<file path="config.mk">
export PLATFORM = asap7
export DESIGN_NAME = mode_sequencer
export DESIGN_NICKNAME = d
export VERILOG_FILES = /design/src/rtl/mode_sequencer.sv
export SDC_FILE = /design/constraint.sdc
export NUM_CORES = 1
export LEC_CHECK = 0
export BUFFER_PORTS_ARGS = -buffer_cell BUFx2_ASAP7_75t_R
export CAP_MARGIN = 20
export CORE_ASPECT_RATIO = 1.4
export CORE_MARGIN = 1
export CORE_UTILIZATION = 50
export CORNER = WC
export CTS_CLUSTER_SIZE = 40
export DETAILED_ROUTE_END_ITERATION = 12
export GPL_TIMING_DRIVEN = 0
export PLACE_DENSITY = 0.76
export SLEW_MARGIN = 20
export SYNTH_ARGS = -nofsm -noshare
export SYNTH_HDL_FRONTEND = slang
export SYNTH_SLANG_ARGS = --single-unit
</file>
<file path="constraint.sdc">
# times in ps, capacitances in fF
create_clock -name clk -period 690 [get_ports clk]
set_input_delay 103.5 -clock clk [delete_from_list [all_inputs] [get_ports clk]]
set_output_delay 103.5 -clock clk [all_outputs]
set_load 2 [all_outputs]
</file>
<file path="src/rtl/mode_sequencer.sv">
// mode_sequencer
//   Selects one of eight display modes once per frame. In MANUAL the mode
//   index comes straight from the configuration bits. In AUTO the index
//   advances every 2^E frames. A freeze bit holds the count and the index.
//   A separate per-line ramp counter feeds the DAC ramp datapath.
//
// Ports
//   clk      in   1  single clock, rising edge
//   rst_n    in   1  asynchronous active-low reset
//   ui_in    in   8  async config: [7] auto, [6:4] hold exponent E,
//                    [3] freeze, [2:0] manual mode index
//   vblank   in   1  vertical blanking; its rising edge starts a frame
//   visible  in   1  active-display indicator
//   o_mode   out  8  one-hot current mode
//   o_idx    out  3  binary current mode index
//   o_auto   out  1  high while in AUTO
//   o_frame  out  1  one-clock pulse, one clock after each frame start
//   o_rampc  out  8  ramp count, cleared whenever visible is low
//
// state  | meaning
// MANUAL | mode index taken from ui_in[2:0] at each frame start
// AUTO   | mode index steps every 2^E frames unless frozen

module mode_sequencer (
  input  logic       clk,
  input  logic       rst_n,
  input  logic [7:0] ui_in,
  input  logic       vblank,
  input  logic       visible,
  output logic [7:0] o_mode,
  output logic [2:0] o_idx,
  output logic       o_auto,
  output logic       o_frame,
  output logic [7:0] o_rampc
);

  typedef enum logic {
    MANUAL = 1'b0,
    AUTO   = 1'b1
  } state_t;

  state_t     state;
  state_t     state_nxt;
  logic [7:0] sync_q;
  logic [7:0] s_ui;
  logic       vb_q;
  logic       frame_start;
  logic [2:0] mode_idx;
  logic [2:0] idx_nxt;
  logic [7:0] fcnt;
  logic [7:0] fcnt_nxt;
  logic [8:0] fcnt_inc;
  logic [8:0] hold_len;

  assign frame_start = vblank & ~vb_q;
  assign o_idx       = mode_idx;
  assign o_auto      = (state == AUTO);

  // Two-flop synchronizer for the asynchronous configuration bus.
  always_ff @(posedge clk or negedge rst_n) begin
    if (!rst_n) begin
      sync_q <= 8'h00;
      s_ui   <= 8'h00;
    end else begin
      sync_q <= ui_in;
      s_ui   <= sync_q;
    end
  end

  // vb_q resets high so a vblank already asserted at release is not an edge.
  always_ff @(posedge clk or negedge rst_n) begin
    if (!rst_n) begin
      vb_q    <= 1'b1;
      o_frame <= 1'b0;
    end else begin
      vb_q    <= vblank;
      o_frame <= frame_start;
    end
  end

  always_comb begin
    state_nxt = state;
    idx_nxt   = mode_idx;
    fcnt_nxt  = fcnt;
    fcnt_inc  = {1'b0, fcnt} + 9'd1;
    hold_len  = 9'd1 << s_ui[6:4];
    if (frame_start) begin
      case (state)
        MANUAL: begin
          fcnt_nxt = 8'd0;
          if (s_ui[7]) begin
            state_nxt = AUTO;
          end else begin
            idx_nxt = s_ui[2:0];
          end
        end
        AUTO: begin
          if (!s_ui[7]) begin
            state_nxt = MANUAL;
            idx_nxt   = s_ui[2:0];
            fcnt_nxt  = 8'd0;
          end else if (!s_ui[3]) begin
            // >= rather than == so a hold shortened mid-count still steps.
            if (fcnt_inc >= hold_len) begin
              idx_nxt  = mode_idx + 3'd1;
              fcnt_nxt = 8'd0;
            end else begin
              fcnt_nxt = fcnt_inc[7:0];
            end
          end
        end
        default: begin
          state_nxt = MANUAL;
          idx_nxt   = 3'd0;
          fcnt_nxt  = 8'd0;
        end
      endcase
    end
  end

  // o_mode is loaded from the next index so it lines up with o_idx.
  always_ff @(posedge clk or negedge rst_n) begin
    if (!rst_n) begin
      state    <= MANUAL;
      mode_idx <= 3'd0;
      fcnt     <= 8'd0;
      o_mode   <= 8'h01;
    end else begin
      state    <= state_nxt;
      mode_idx <= idx_nxt;
      fcnt     <= fcnt_nxt;
      o_mode   <= 8'd1 << idx_nxt;
    end
  end

  always_ff @(posedge clk or negedge rst_n) begin
    if (!rst_n) begin
      o_rampc <= 8'd0;
    end else if (!visible) begin
      o_rampc <= 8'd0;
    end else begin
      o_rampc <= o_rampc + 8'd1;
    end
  end

endmodule

</file>
Yosys cells after proc, flatten, opt, wreduce, memory -nomap -nowiden
Index checks and enable logic that the tools add are counted.

operators by class
  bitwise gates (word level) = 3
  reductions and logical operators = 1
  order comparisons = 1
  add/sub/neg operators = 3
  muxes and demuxes = 12
  equality and inequality tests = 1
  shift operators = 2

operators with widths
  cell                                                                number
  8-bit two-way mux                                                   4
  8-bit one-hot mux with 2 select lines                               1
  3-bit two-way mux                                                   5
  8-bit by 1-bit adder with 9-bit output (second input constant)      1
  9-bit greater-or-equal comparator                                   1
  1-bit by 3-bit left shift with 9-bit output (first input constant)  1
  8-bit by 1-bit adder with 8-bit output (second input constant)      1
  1-bit by 3-bit left shift with 8-bit output (first input constant)  1
  3-bit one-hot mux with 2 select lines                               1
  3-bit by 1-bit adder with 3-bit output (second input constant)      1
  3-bit != test (second input constant)                               1
  1-bit inverter                                                      2
  2-bit AND reduction                                                 1
  1-bit bitwise AND                                                   1
  1-bit two-way mux                                                   1

storage, ports and cells
  logic and storage cells = 32
  output and inout bits = 21
  bits of input ports = 12
  bits in registers = 46

Logic depth before layout (Yosys ltp)
Gate-level depths: netlist of run 1.

  depth after elaboration = 8
  gate-level depth with buffers = 12
  mapped depth without buffers = 10

Worst setup path after synthesis of run 1
No wires, ideal clock.

  path type = register -> register
  start point = reg fcnt[0]
  end point = reg o_mode[3]
  buffers on the path = 2
  slack = 67.3 ps
  setup time = 35.7 ps
  required time = 654.3 ps
  data arrival time = 587.0 ps
  period minus slack after synthesis = 622.7 ps
  cell stages (with the launch flop) = 13
  path through = DFFASRHQNx1 > BUFx6f > OR5x1 > BUFx6f > OR3x1 > AOI21x1 > AOI211x1 > OR4x1 > AO21x1 > XNOR2x1 > AO21x2 > INVx4 > AND3x2

between the ends
  cells in the longest elaborated chain, start to end = 8

RTL lines
  item                                         line  RTL
  start, declared                              50    logic [7:0] fcnt;
  start signal, assigned                       131   fcnt <= fcnt_nxt;
  8-bit by 1-bit adder with 9-bit output       85    fcnt_inc = {1'b0, fcnt} + 9'd1;
  9-bit greater-or-equal comparator            104   if (fcnt_inc >= hold_len) begin
  3-bit two-way mux                            104
  3-bit two-way mux                            102   end else if (!s_ui[3]) begin
  3-bit two-way mux                            98    if (!s_ui[7]) begin
  3-bit one-hot mux with 2 select lines        88    case (state)
  3-bit two-way mux                            87    if (frame_start) begin
  net idx_nxt[1]                               49    logic [2:0] idx_nxt;
  1-bit by 3-bit left shift with 8-bit output  132   o_mode <= 8'd1 << idx_nxt;
  end signal, assigned                         132
  end, declared                                30    output logic [7:0] o_mode,

The timed path passes the listed nets, and every way through them passes these cells.
A chain may end at the register's enable or synchronous reset.

Final worst setup path of run 1
Ends and elaborated chain as after synthesis.

==> results of run 1 <==
worst paths after layout:
| check | startpoint | endpoint | slack, ps | cells after the start |
|---|---|---|---|---|
| min in group asynchronous | rst_n | o_rampc[6] | 41 | 1 |
| worst max-delay path | fcnt[0] | o_mode[3] | 30 | 12 |
| max in group asynchronous | rst_n | o_mode[0] | 538 | 1 |
| worst max register to register | fcnt[0] | o_mode[3] | 30 | 12 |
| worst min register to register | sync_q[5] | s_ui[5] | 58 | 1 |
| worst min-delay path | ui_in[6] | sync_q[6] | 10 | 1 |
layout make-up:
class / instances / area, µm² / area share
plain buffers: 10 / 0.962 / 0.0247
well taps: 68 / 1.98 / 0.0508
multi-input cells: 115 / 12.2 / 0.312
repair buffers: 32 / 2.35 / 0.0602
clock inverters: 2 / 0.160 / 0.00411
clock buffers: 6 / 0.539 / 0.0138
flip-flops and latches: 45 / 17.1 / 0.437
inverters: 40 / 1.82 / 0.0467
tie cells: 45 / 1.97 / 0.0504
placed cells by master, fill, tap and decap left out, drive strengths merged, types with 2 or more instances in the layout:
master | netlist | final
AOI21 | 2 | 2
AND3 | 14 | 14
AND4 | 4 | 4
DFFASRHQN | 45 | 45
INV | 40 | 42
OR5 | 2 | 2
AO21 | 9 | 9
OA21 | 8 | 8
OR3 | 8 | 8
AND2 | 10 | 10
NAND2 | 10 | 10
XOR2 | 2 | 2
TIEHI | 1 | 45
OR4 | 3 | 3
AND5 | 2 | 2
OA211 | 3 | 3
BUF | 10 | 48
OAI21 | 5 | 5
XNOR2 | 5 | 5
OAI22 | 5 | 5
OR2 | 5 | 5
NOR2 | 11 | 11
layer usage:
metal	share of wire	vias up
M7	0	-
M6	0	0
M5	0.031	0
M4	0.069	23
M3	0.56	88
M2	0.34	1116
M1	-	804
sequential cells by signal, indices dropped and copies added (netlist names):
register and flops:
o_rampc 8, o_frame 1, o_auto 1, vb_q 1, s_ui 8, o_idx 3
sync_q 8, o_mode 8, fcnt 7
cells by family (layout without fill, tap and decap cells):
family	Yosys count	after routing	synth area share
other	1	45	0.00136
buffers and inverters	50	90	0.0869
AOI/OAI and AO/OA	39	39	0.148
and+or+nand+nor	69	69	0.196
DFF	45	45	0.532
xor gates and xnor gates	7	7	0.0359
metrics by stage:
step	instances	utilization	hold slack (ps)	setup WS, ps	power (mW)
6_report	363	0.635	9.57	30.3	0.123
5_1_grt	363	0.635	2.22	8.43	0.128
4_1_cts	363	0.635	6.86	28.1	0.124
3_5_place_dp	355	0.623	68.5	42.3	0.0950
3_3_place_gp	355	0.623	67.2	41.7	0.0943
2_1_floorplan	255	-	60.7	67.3	0.0858
critical path, stage by stage (launching register included):
cell	delay, ps
DFFASRHQNx1	106
BUFx6f	41
OR5x1	78
BUFx6f	37
OR3x1	56
AOI21x1	21
AOI211x1	33
OR4x1	69
AO21x1	44
XNOR2x1	32
AO21x2	51
INVx4	19
AND3x2	41
report_power, final:
part	switching, mW	internal (mW)
combinational	0.0208	0.0170
clock	0.0191	0.0108
sequential	0.00384	0.0514
total	0.0437	0.0792
==> flow_summary.ini, run 1 <==
[sta]
worst_slew_pin_slew_ps = 205
setup_violations = 0
max_freq_ghz = 1.52
fin_skew_ps = 9.62
rsz0062_at_grt = false
final_hold_viol_count = 0
setup_tns_ps = 0
slew_headroom = 0.358
post-route-min-period_ps = 660
fin_crit_sh = 0.956
report.final.slew_viol_count = 0

[clock_tree]
h-tree-depth = 2
postCtsResizedCells = 0
cts_tree = done
cts_sinks = 45
postCtsSetupBuffers = 0
insertion_delay_ps = 82
clock_path_buffers = 2
cts.clk_slew.worst_paths_ps = 64
cts-root-buf = BUFx2
cts_buffers = 5
cts_hold_buf = 0

[routing]
drtIter0Drc = 26
wl_m3_um = 275
wl_m4_um = 34
drc = 0
wirelength_um = 490
detail_route.first_pass.iterations = 2
vias = 2031
ant_nets = 0
wl_per_cell_um = 1.35
wl_m2_um = 165
viasPerCell = 5.60

[synthesis]
yosys_warnings = 1
synth-async-reset-ratio = 1.00
synth_seq_area_share = 0.532
synth.area.top_cells = DFFASRHQNx1 53%, INVx1 5.2%, AND3x1 3.3%, NOR2x1 3.0%, AND2x2 2.7%
synthMostInstantiatedCell = DFFASRHQNx1
synth.avg_cell_area_um2 = 0.152
synth.distinct_cells = 36
synthCells = 211
synth_top_cell_area_share = 0.532
synth_commonest_cells = 45 x DFFASRHQNx1, 38 x INVx1, 12 x AND3x1
ys_ff_latch = 45
yosysTopAreaCell = DFFASRHQNx1
syn_area_um2 = 32.1
synthFlopType = DFFASRHQNx1

[global_routing]
grt_pass1_wl_um = 851
grt_util_m4 = 0.0226
grt_use_m2 = 0.125
track_usage = 0.0641
grt_pass1_vias = 1995
grt_max_degree = 46
grt_busiest_layer = M3
gr-total-overflow = 0
use_m3 = 0.142

[die]
ios = 33
die_w_um = 8.77
die-area_um2 = 101
die_h_um = 11.5
row_count = 34
fp.coreArea_um2 = 61.5
initial_utilization = 0.522

[hold_path]
hold_path_class = in -> reg

[placed_design]
dp_hpwl_um = 369
place_congestion = 0.524
place_area_um2 = 38.3
io_buffers = 32

[flow_run]
maxCapViolations = 0

[worst_setup_path]
crit_type = reg -> reg
arrival_ps = 714
end_kind = register
cp_max_fo = 10
startpoint_type = register
required_ps = 744

[layout]
drive_gt1_frac = 0.298
design_area_um2 = 39.0
area_growth_syn_to_layout_pct = 21.7
fin_nets = 306
fillers = 339
diodes = 0

[power_and_ir_drop]
p_leak_nw = 365
peakVddDrop_v = 0.00107
power_density_nw_per_um2 = 3160

[run_status]
status = finished, final reports clean
Power figures use the tool's default switching activity.
==> inputs of run 2 (changes only) <==
CTS_BUF_LIST = BUFx16f_ASAP7_75t_R   (was not set)
==> run 2 against run 1 <==
Via count increased by 0.94%. Register-to-register slack improved by 8 ps. Sequential share of layout area down 1.2 points. Critical endpoint unchanged. Utilization increased by 1.8 points. Final area grew 2.9%. Cell count is the same. Clock skew down 5.7 ps. Clock power grew 110%. Critical path type unchanged. First-iteration DRC count is 77% higher. Combinational power is essentially flat. Maximum frequency up 1.2%. Die area unchanged.
==> flow_summary.ini, run 2 (same netlist as run 1, synthesis figures left out) <==
[routing]
vias = 2050
drc = 0
ant_nets = 0
detail_route.first_pass.iterations = 2
viasPerCell = 5.65
wl_per_cell_um = 1.36
wirelength_um = 494
drtIter0Drc = 46

[sta]
fin_skew_ps = 3.88
report.final.slew_viol_count = 0
final_hold_viol_count = 0
slew_headroom = 0.334
timing.final.ws_setup_ps = 38.5
worst_slew_pin_slew_ps = 213
setup_tns_ps = 0
post-route-min-period_ps = 652
whs_ps = 49.2
max_freq_ghz = 1.53
rsz0062_at_grt = false
fin_crit_sh = 0.944
setup_violations = 0

[layout]
diodes = 0
design_area_um2 = 40.1
drive_gt1_frac = 0.298
mostFrequentLayoutCells = 45 x DFFASRHQNx1, 45 x TIEHIx1, 38 x INVx1
fin_nets = 306
instances_no_fill = 363
fillers = 327
regArea_um2 = 17.1
area_growth_syn_to_layout_pct = 25.2
multi_input_area_um2 = 12.2
post-route-util = 0.653

[worst_setup_path]
startpoint_type = register
end_kind = register
rrSetupSlack_ps = 38
r2r-start = fcnt[0]
r2r-end = o_mode[3]
cp_max_fo = 10
required_ps = 713
reg2regPathDepth = 12
arrival_ps = 674
crit_type = reg -> reg

[clock_tree]
cts_hold_buf = 0
clock_path_buffers = 2
postCtsResizedCells = 0
cts_sinks = 45
cts-root-buf = BUFx16f
h-tree-depth = 2
cts_buffers = 5
postCtsSetupBuffers = 0
cts_tree = done
insertion_delay_ps = 56
cts.clk_slew.worst_paths_ps = 17

[global_routing]
grt_pass1_wl_um = 861
grt_pass1_vias = 2011
grt_max_degree = 46
gr-total-overflow = 0
track_usage = 0.0650

[die]
initial_utilization = 0.522
die_h_um = 11.5
row_count = 34
die_w_um = 8.77
fp.coreArea_um2 = 61.5
ios = 33
die-area_um2 = 101

[hold_path]
worstHoldStart = ui_in[2]
holdPathStages = 1
hold_path_class = in -> reg
hold_end = sync_q[2]

[placed_design]
dp_hpwl_um = 369
place_area_um2 = 38.3
place_congestion = 0.524
dp_cells = 355
io_buffers = 32
post-place-ws_ps = 42.3

[power_and_ir_drop]
peakVddDrop_v = 0.00125
p_total_mw = 0.158
power_density_nw_per_um2 = 3940
p_leak_nw = 393

[flow_run]
maxCapViolations = 0

[run_status]
status = finished, final reports clean
==> run 2: changes by cell type in the layout (fill, tap and decap cells not counted) <==
| cell | delta |
|---|---|
| INVx2 | +1 |
| BUFx16f | +5 |
| BUFx8 | -1 |
| BUFx2 | -5 |
==> run 2: worst max path at each step <==
stage,start,slack [ps],endpoint,cells after the start
global placement,fcnt[0],42,o_mode[3],12
global route,fcnt[0],19,o_mode[7],12
CTS,fcnt[0],37,o_mode[3],12
detailed placement,fcnt[0],42,o_mode[7],12
finish,fcnt[0],38,o_mode[3],12
floorplan,fcnt[0],67,o_mode[3],12
==> run 2: layout make-up <==
type / instances / share of cell area
Buffer: 10 / 0.0240
Clock buffer: 5 / 0.0400
Clock inverter: 3 / 0.00545
Inverter: 40 / 0.0454
Multi-Input combinational cell: 115 / 0.303
Sequential cell: 45 / 0.425
Tap cell: 68 / 0.0494
Tie cell: 45 / 0.0490
Timing Repair Buffer: 32 / 0.0585
==> run 2: power by group <==
part           internal, mW  total, mW  switching (mW)
clock network        0.0404     0.0640          0.0235
registers            0.0521     0.0560         0.00382
logic                0.0170     0.0381          0.0208
total                 0.109      0.158          0.0482
==> run 2: layer usage <==
metal  wire length (µm)  GRT usage  share of wire
M2                  161      0.128           0.33
M3                  275      0.142           0.56
M4                   39     0.0226          0.079
M5                   18     0.0236          0.036
M6                    0          0              0
M7                    0          0              0
==> run 2: critical path, cell delays in order (launching register included) <==
cell and delay (ps):
DFFASRHQNx1 91, BUFx6f 41, OR5x1 78, BUFx6f 37
OR3x1 56, AOI21x1 21, AOI211x1 33, OR4x1 69
AO21x1 45, XNOR2x1 32, AO21x2 51, INVx4 19
AND3x2 41
==> inputs of run 3 (changes only) <==
CTS_BUF_LIST = BUFx8_ASAP7_75t_R   (was BUFx16f_ASAP7_75t_R)
HOLD_SLACK_MARGIN = 15.0   (was not set)
==> run 3 against run 2 <==
Utilization decreased by 1.0 points. Sequential power barely moved. Sequential share of layout area grew 0.66 points. Clock skew down 0.33 ps. Wire length is 0.81% lower. Total power shrank 13%. Critical path type unchanged. Largest cell class unchanged.
==> flow_summary.ini, run 3 (same netlist as run 1, synthesis figures left out) <==
[routing]
detail_route.first_pass.iterations = 3
drc = 0
wl_per_cell_um = 1.35
vias = 2016
wirelength_um = 490
viasPerCell = 5.55
ant_nets = 0
drtIter0Drc = 29

[worst_setup_path]
crit_type = reg -> reg
startpoint_type = register
cp_max_fo = 10
required_ps = 731
cp-startpoint = fcnt[0]
end_kind = register
arrival_ps = 691
r2r-start = fcnt[0]

[power_and_ir_drop]
p_leak_nw = 376
power.internal_mw = 0.0929
seq_power_share = 0.404
power_switching_mw = 0.0446
p_total_mw = 0.138
power_density_nw_per_um2 = 3490
power_frac_clock = 0.320
peakVddDrop_v = 0.000937
power.share.combinational = 0.276
swShare = 0.323

[clock_tree]
h-tree-depth = 2
insertion_delay_ps = 69
cts_tree = done
cts_buffers = 5
postCtsSetupBuffers = 0
postCtsResizedCells = 0
clock_path_buffers = 2
cts_sinks = 45
cts_hold_buf = 0
cts-root-buf = BUFx8
cts.clk_slew.worst_paths_ps = 26

[layout]
fin_nets = 306
mostFrequentLayoutCells = 45 x DFFASRHQNx1, 45 x TIEHIx1, 38 x INVx1
diodes = 0
area_growth_syn_to_layout_pct = 23.3
multi_input_area_um2 = 12.2
regArea_um2 = 17.1
instances_no_fill = 363
drive_gt1_frac = 0.298
fillers = 333

[sta]
rsz0062_at_grt = false
setup_violations = 0
report.final.slew_viol_count = 0
worst_slew_pin_slew_ps = 202
setup_tns_ps = 0
fin_crit_sh = 0.943
max_freq_ghz = 1.54
fin_skew_ps = 3.55
post-route-min-period_ps = 651
slew_headroom = 0.370
final_hold_viol_count = 0
timing.final.ws_setup_ps = 39.4

[placed_design]
io_buffers = 32
dp_hpwl_um = 369
place_congestion = 0.524
post-place-ws_ps = 42.3
dp_cells = 355

[die]
row_count = 34
die-area_um2 = 101
die_h_um = 11.5
fp.coreArea_um2 = 61.5
ios = 33
initial_utilization = 0.522
die_w_um = 8.77

[global_routing]
grt_max_degree = 46
gr-total-overflow = 0
track_usage = 0.0646
grt_pass1_vias = 1981
grt_pass1_wl_um = 851

[flow_run]
maxCapViolations = 0

[hold_path]
hold_path_class = in -> reg
worstHoldStart = ui_in[2]

[run_status]
status = finished, final reports clean
## run 3: cell count changes in the layout (fill, tap and decap cells not counted), sizes merged
cell	change
BUF	+1
INV	-1
## run 3: per-stage QoR
| stage | utilization | hold slack [ps] | instance area [µm²] |
|---|---|---|---|
| 6_report | 0.643 | 33.6 | 39.5 |
| 3_3_place_gp | 0.623 | 67.2 | 38.3 |
| 3_5_place_dp | 0.623 | 68.5 | 38.3 |
| 2_1_floorplan | - | 60.7 | 34.0 |
| 5_1_grt | 0.643 | 31.8 | 39.5 |
| 4_1_cts | 0.643 | 33.0 | 39.5 |
## run 3: power groups by stage
stage	registers (mW)	clock network [mW]	logic [mW]
global placement	0.0567	0	0.0376
detailed placement	0.0568	0	0.0382
global route	0.0562	0.0461	0.0403
floorplan	0.0563	0	0.0295
CTS	0.0558	0.0447	0.0383
finish	0.0557	0.0441	0.0380
## run 3: path summary, 6_finish.rpt
| path | end | slack (ps) | cells past startpoint |
|---|---|---|---|
| setup / recovery | o_mode[7] | 39 | 12 |
| hold / removal | sync_q[2] | 34 | 1 |
| setup reg to reg | o_mode[7] | 39 | 12 |
| hold reg to reg | s_ui[5] | 65 | 1 |
| max in group asynchronous | o_mode[0] | 526 | 1 |
| min in group asynchronous | o_rampc[6] | 65 | 1 |
## run 3: critical path, cell delays in order (launching register included)
cell	delay, ps
DFFASRHQNx1	94
BUFx6f	41
OR5x1	78
BUFx6f	37
OR3x1	56
AOI21x1	21
AOI211x1	33
OR4x1	69
AO21x1	45
XNOR2x1	32
AO21x2	51
INVx4	19
AND3x2	42
## run 3: layout make-up
type,count,share of cell area
multi-input cells,115,0.308
repair buffers,32,0.0594
clock buffers,6,0.0266
clock inverters,2,0.00406
tie cells,45,0.0498
flip-flops and latches,45,0.432
plain buffers,10,0.0243
inverters,40,0.0461
well taps,68,0.0502
## run 3: per-layer routing
layer	track usage	up-vias	wire length, µm
M3	0.140	91	270
M4	0.0242	23	38
M5	0.0240	0	17
M2	0.126	1098	164
M6	0	0	0
M7	0	-	0
M1	-	804	-
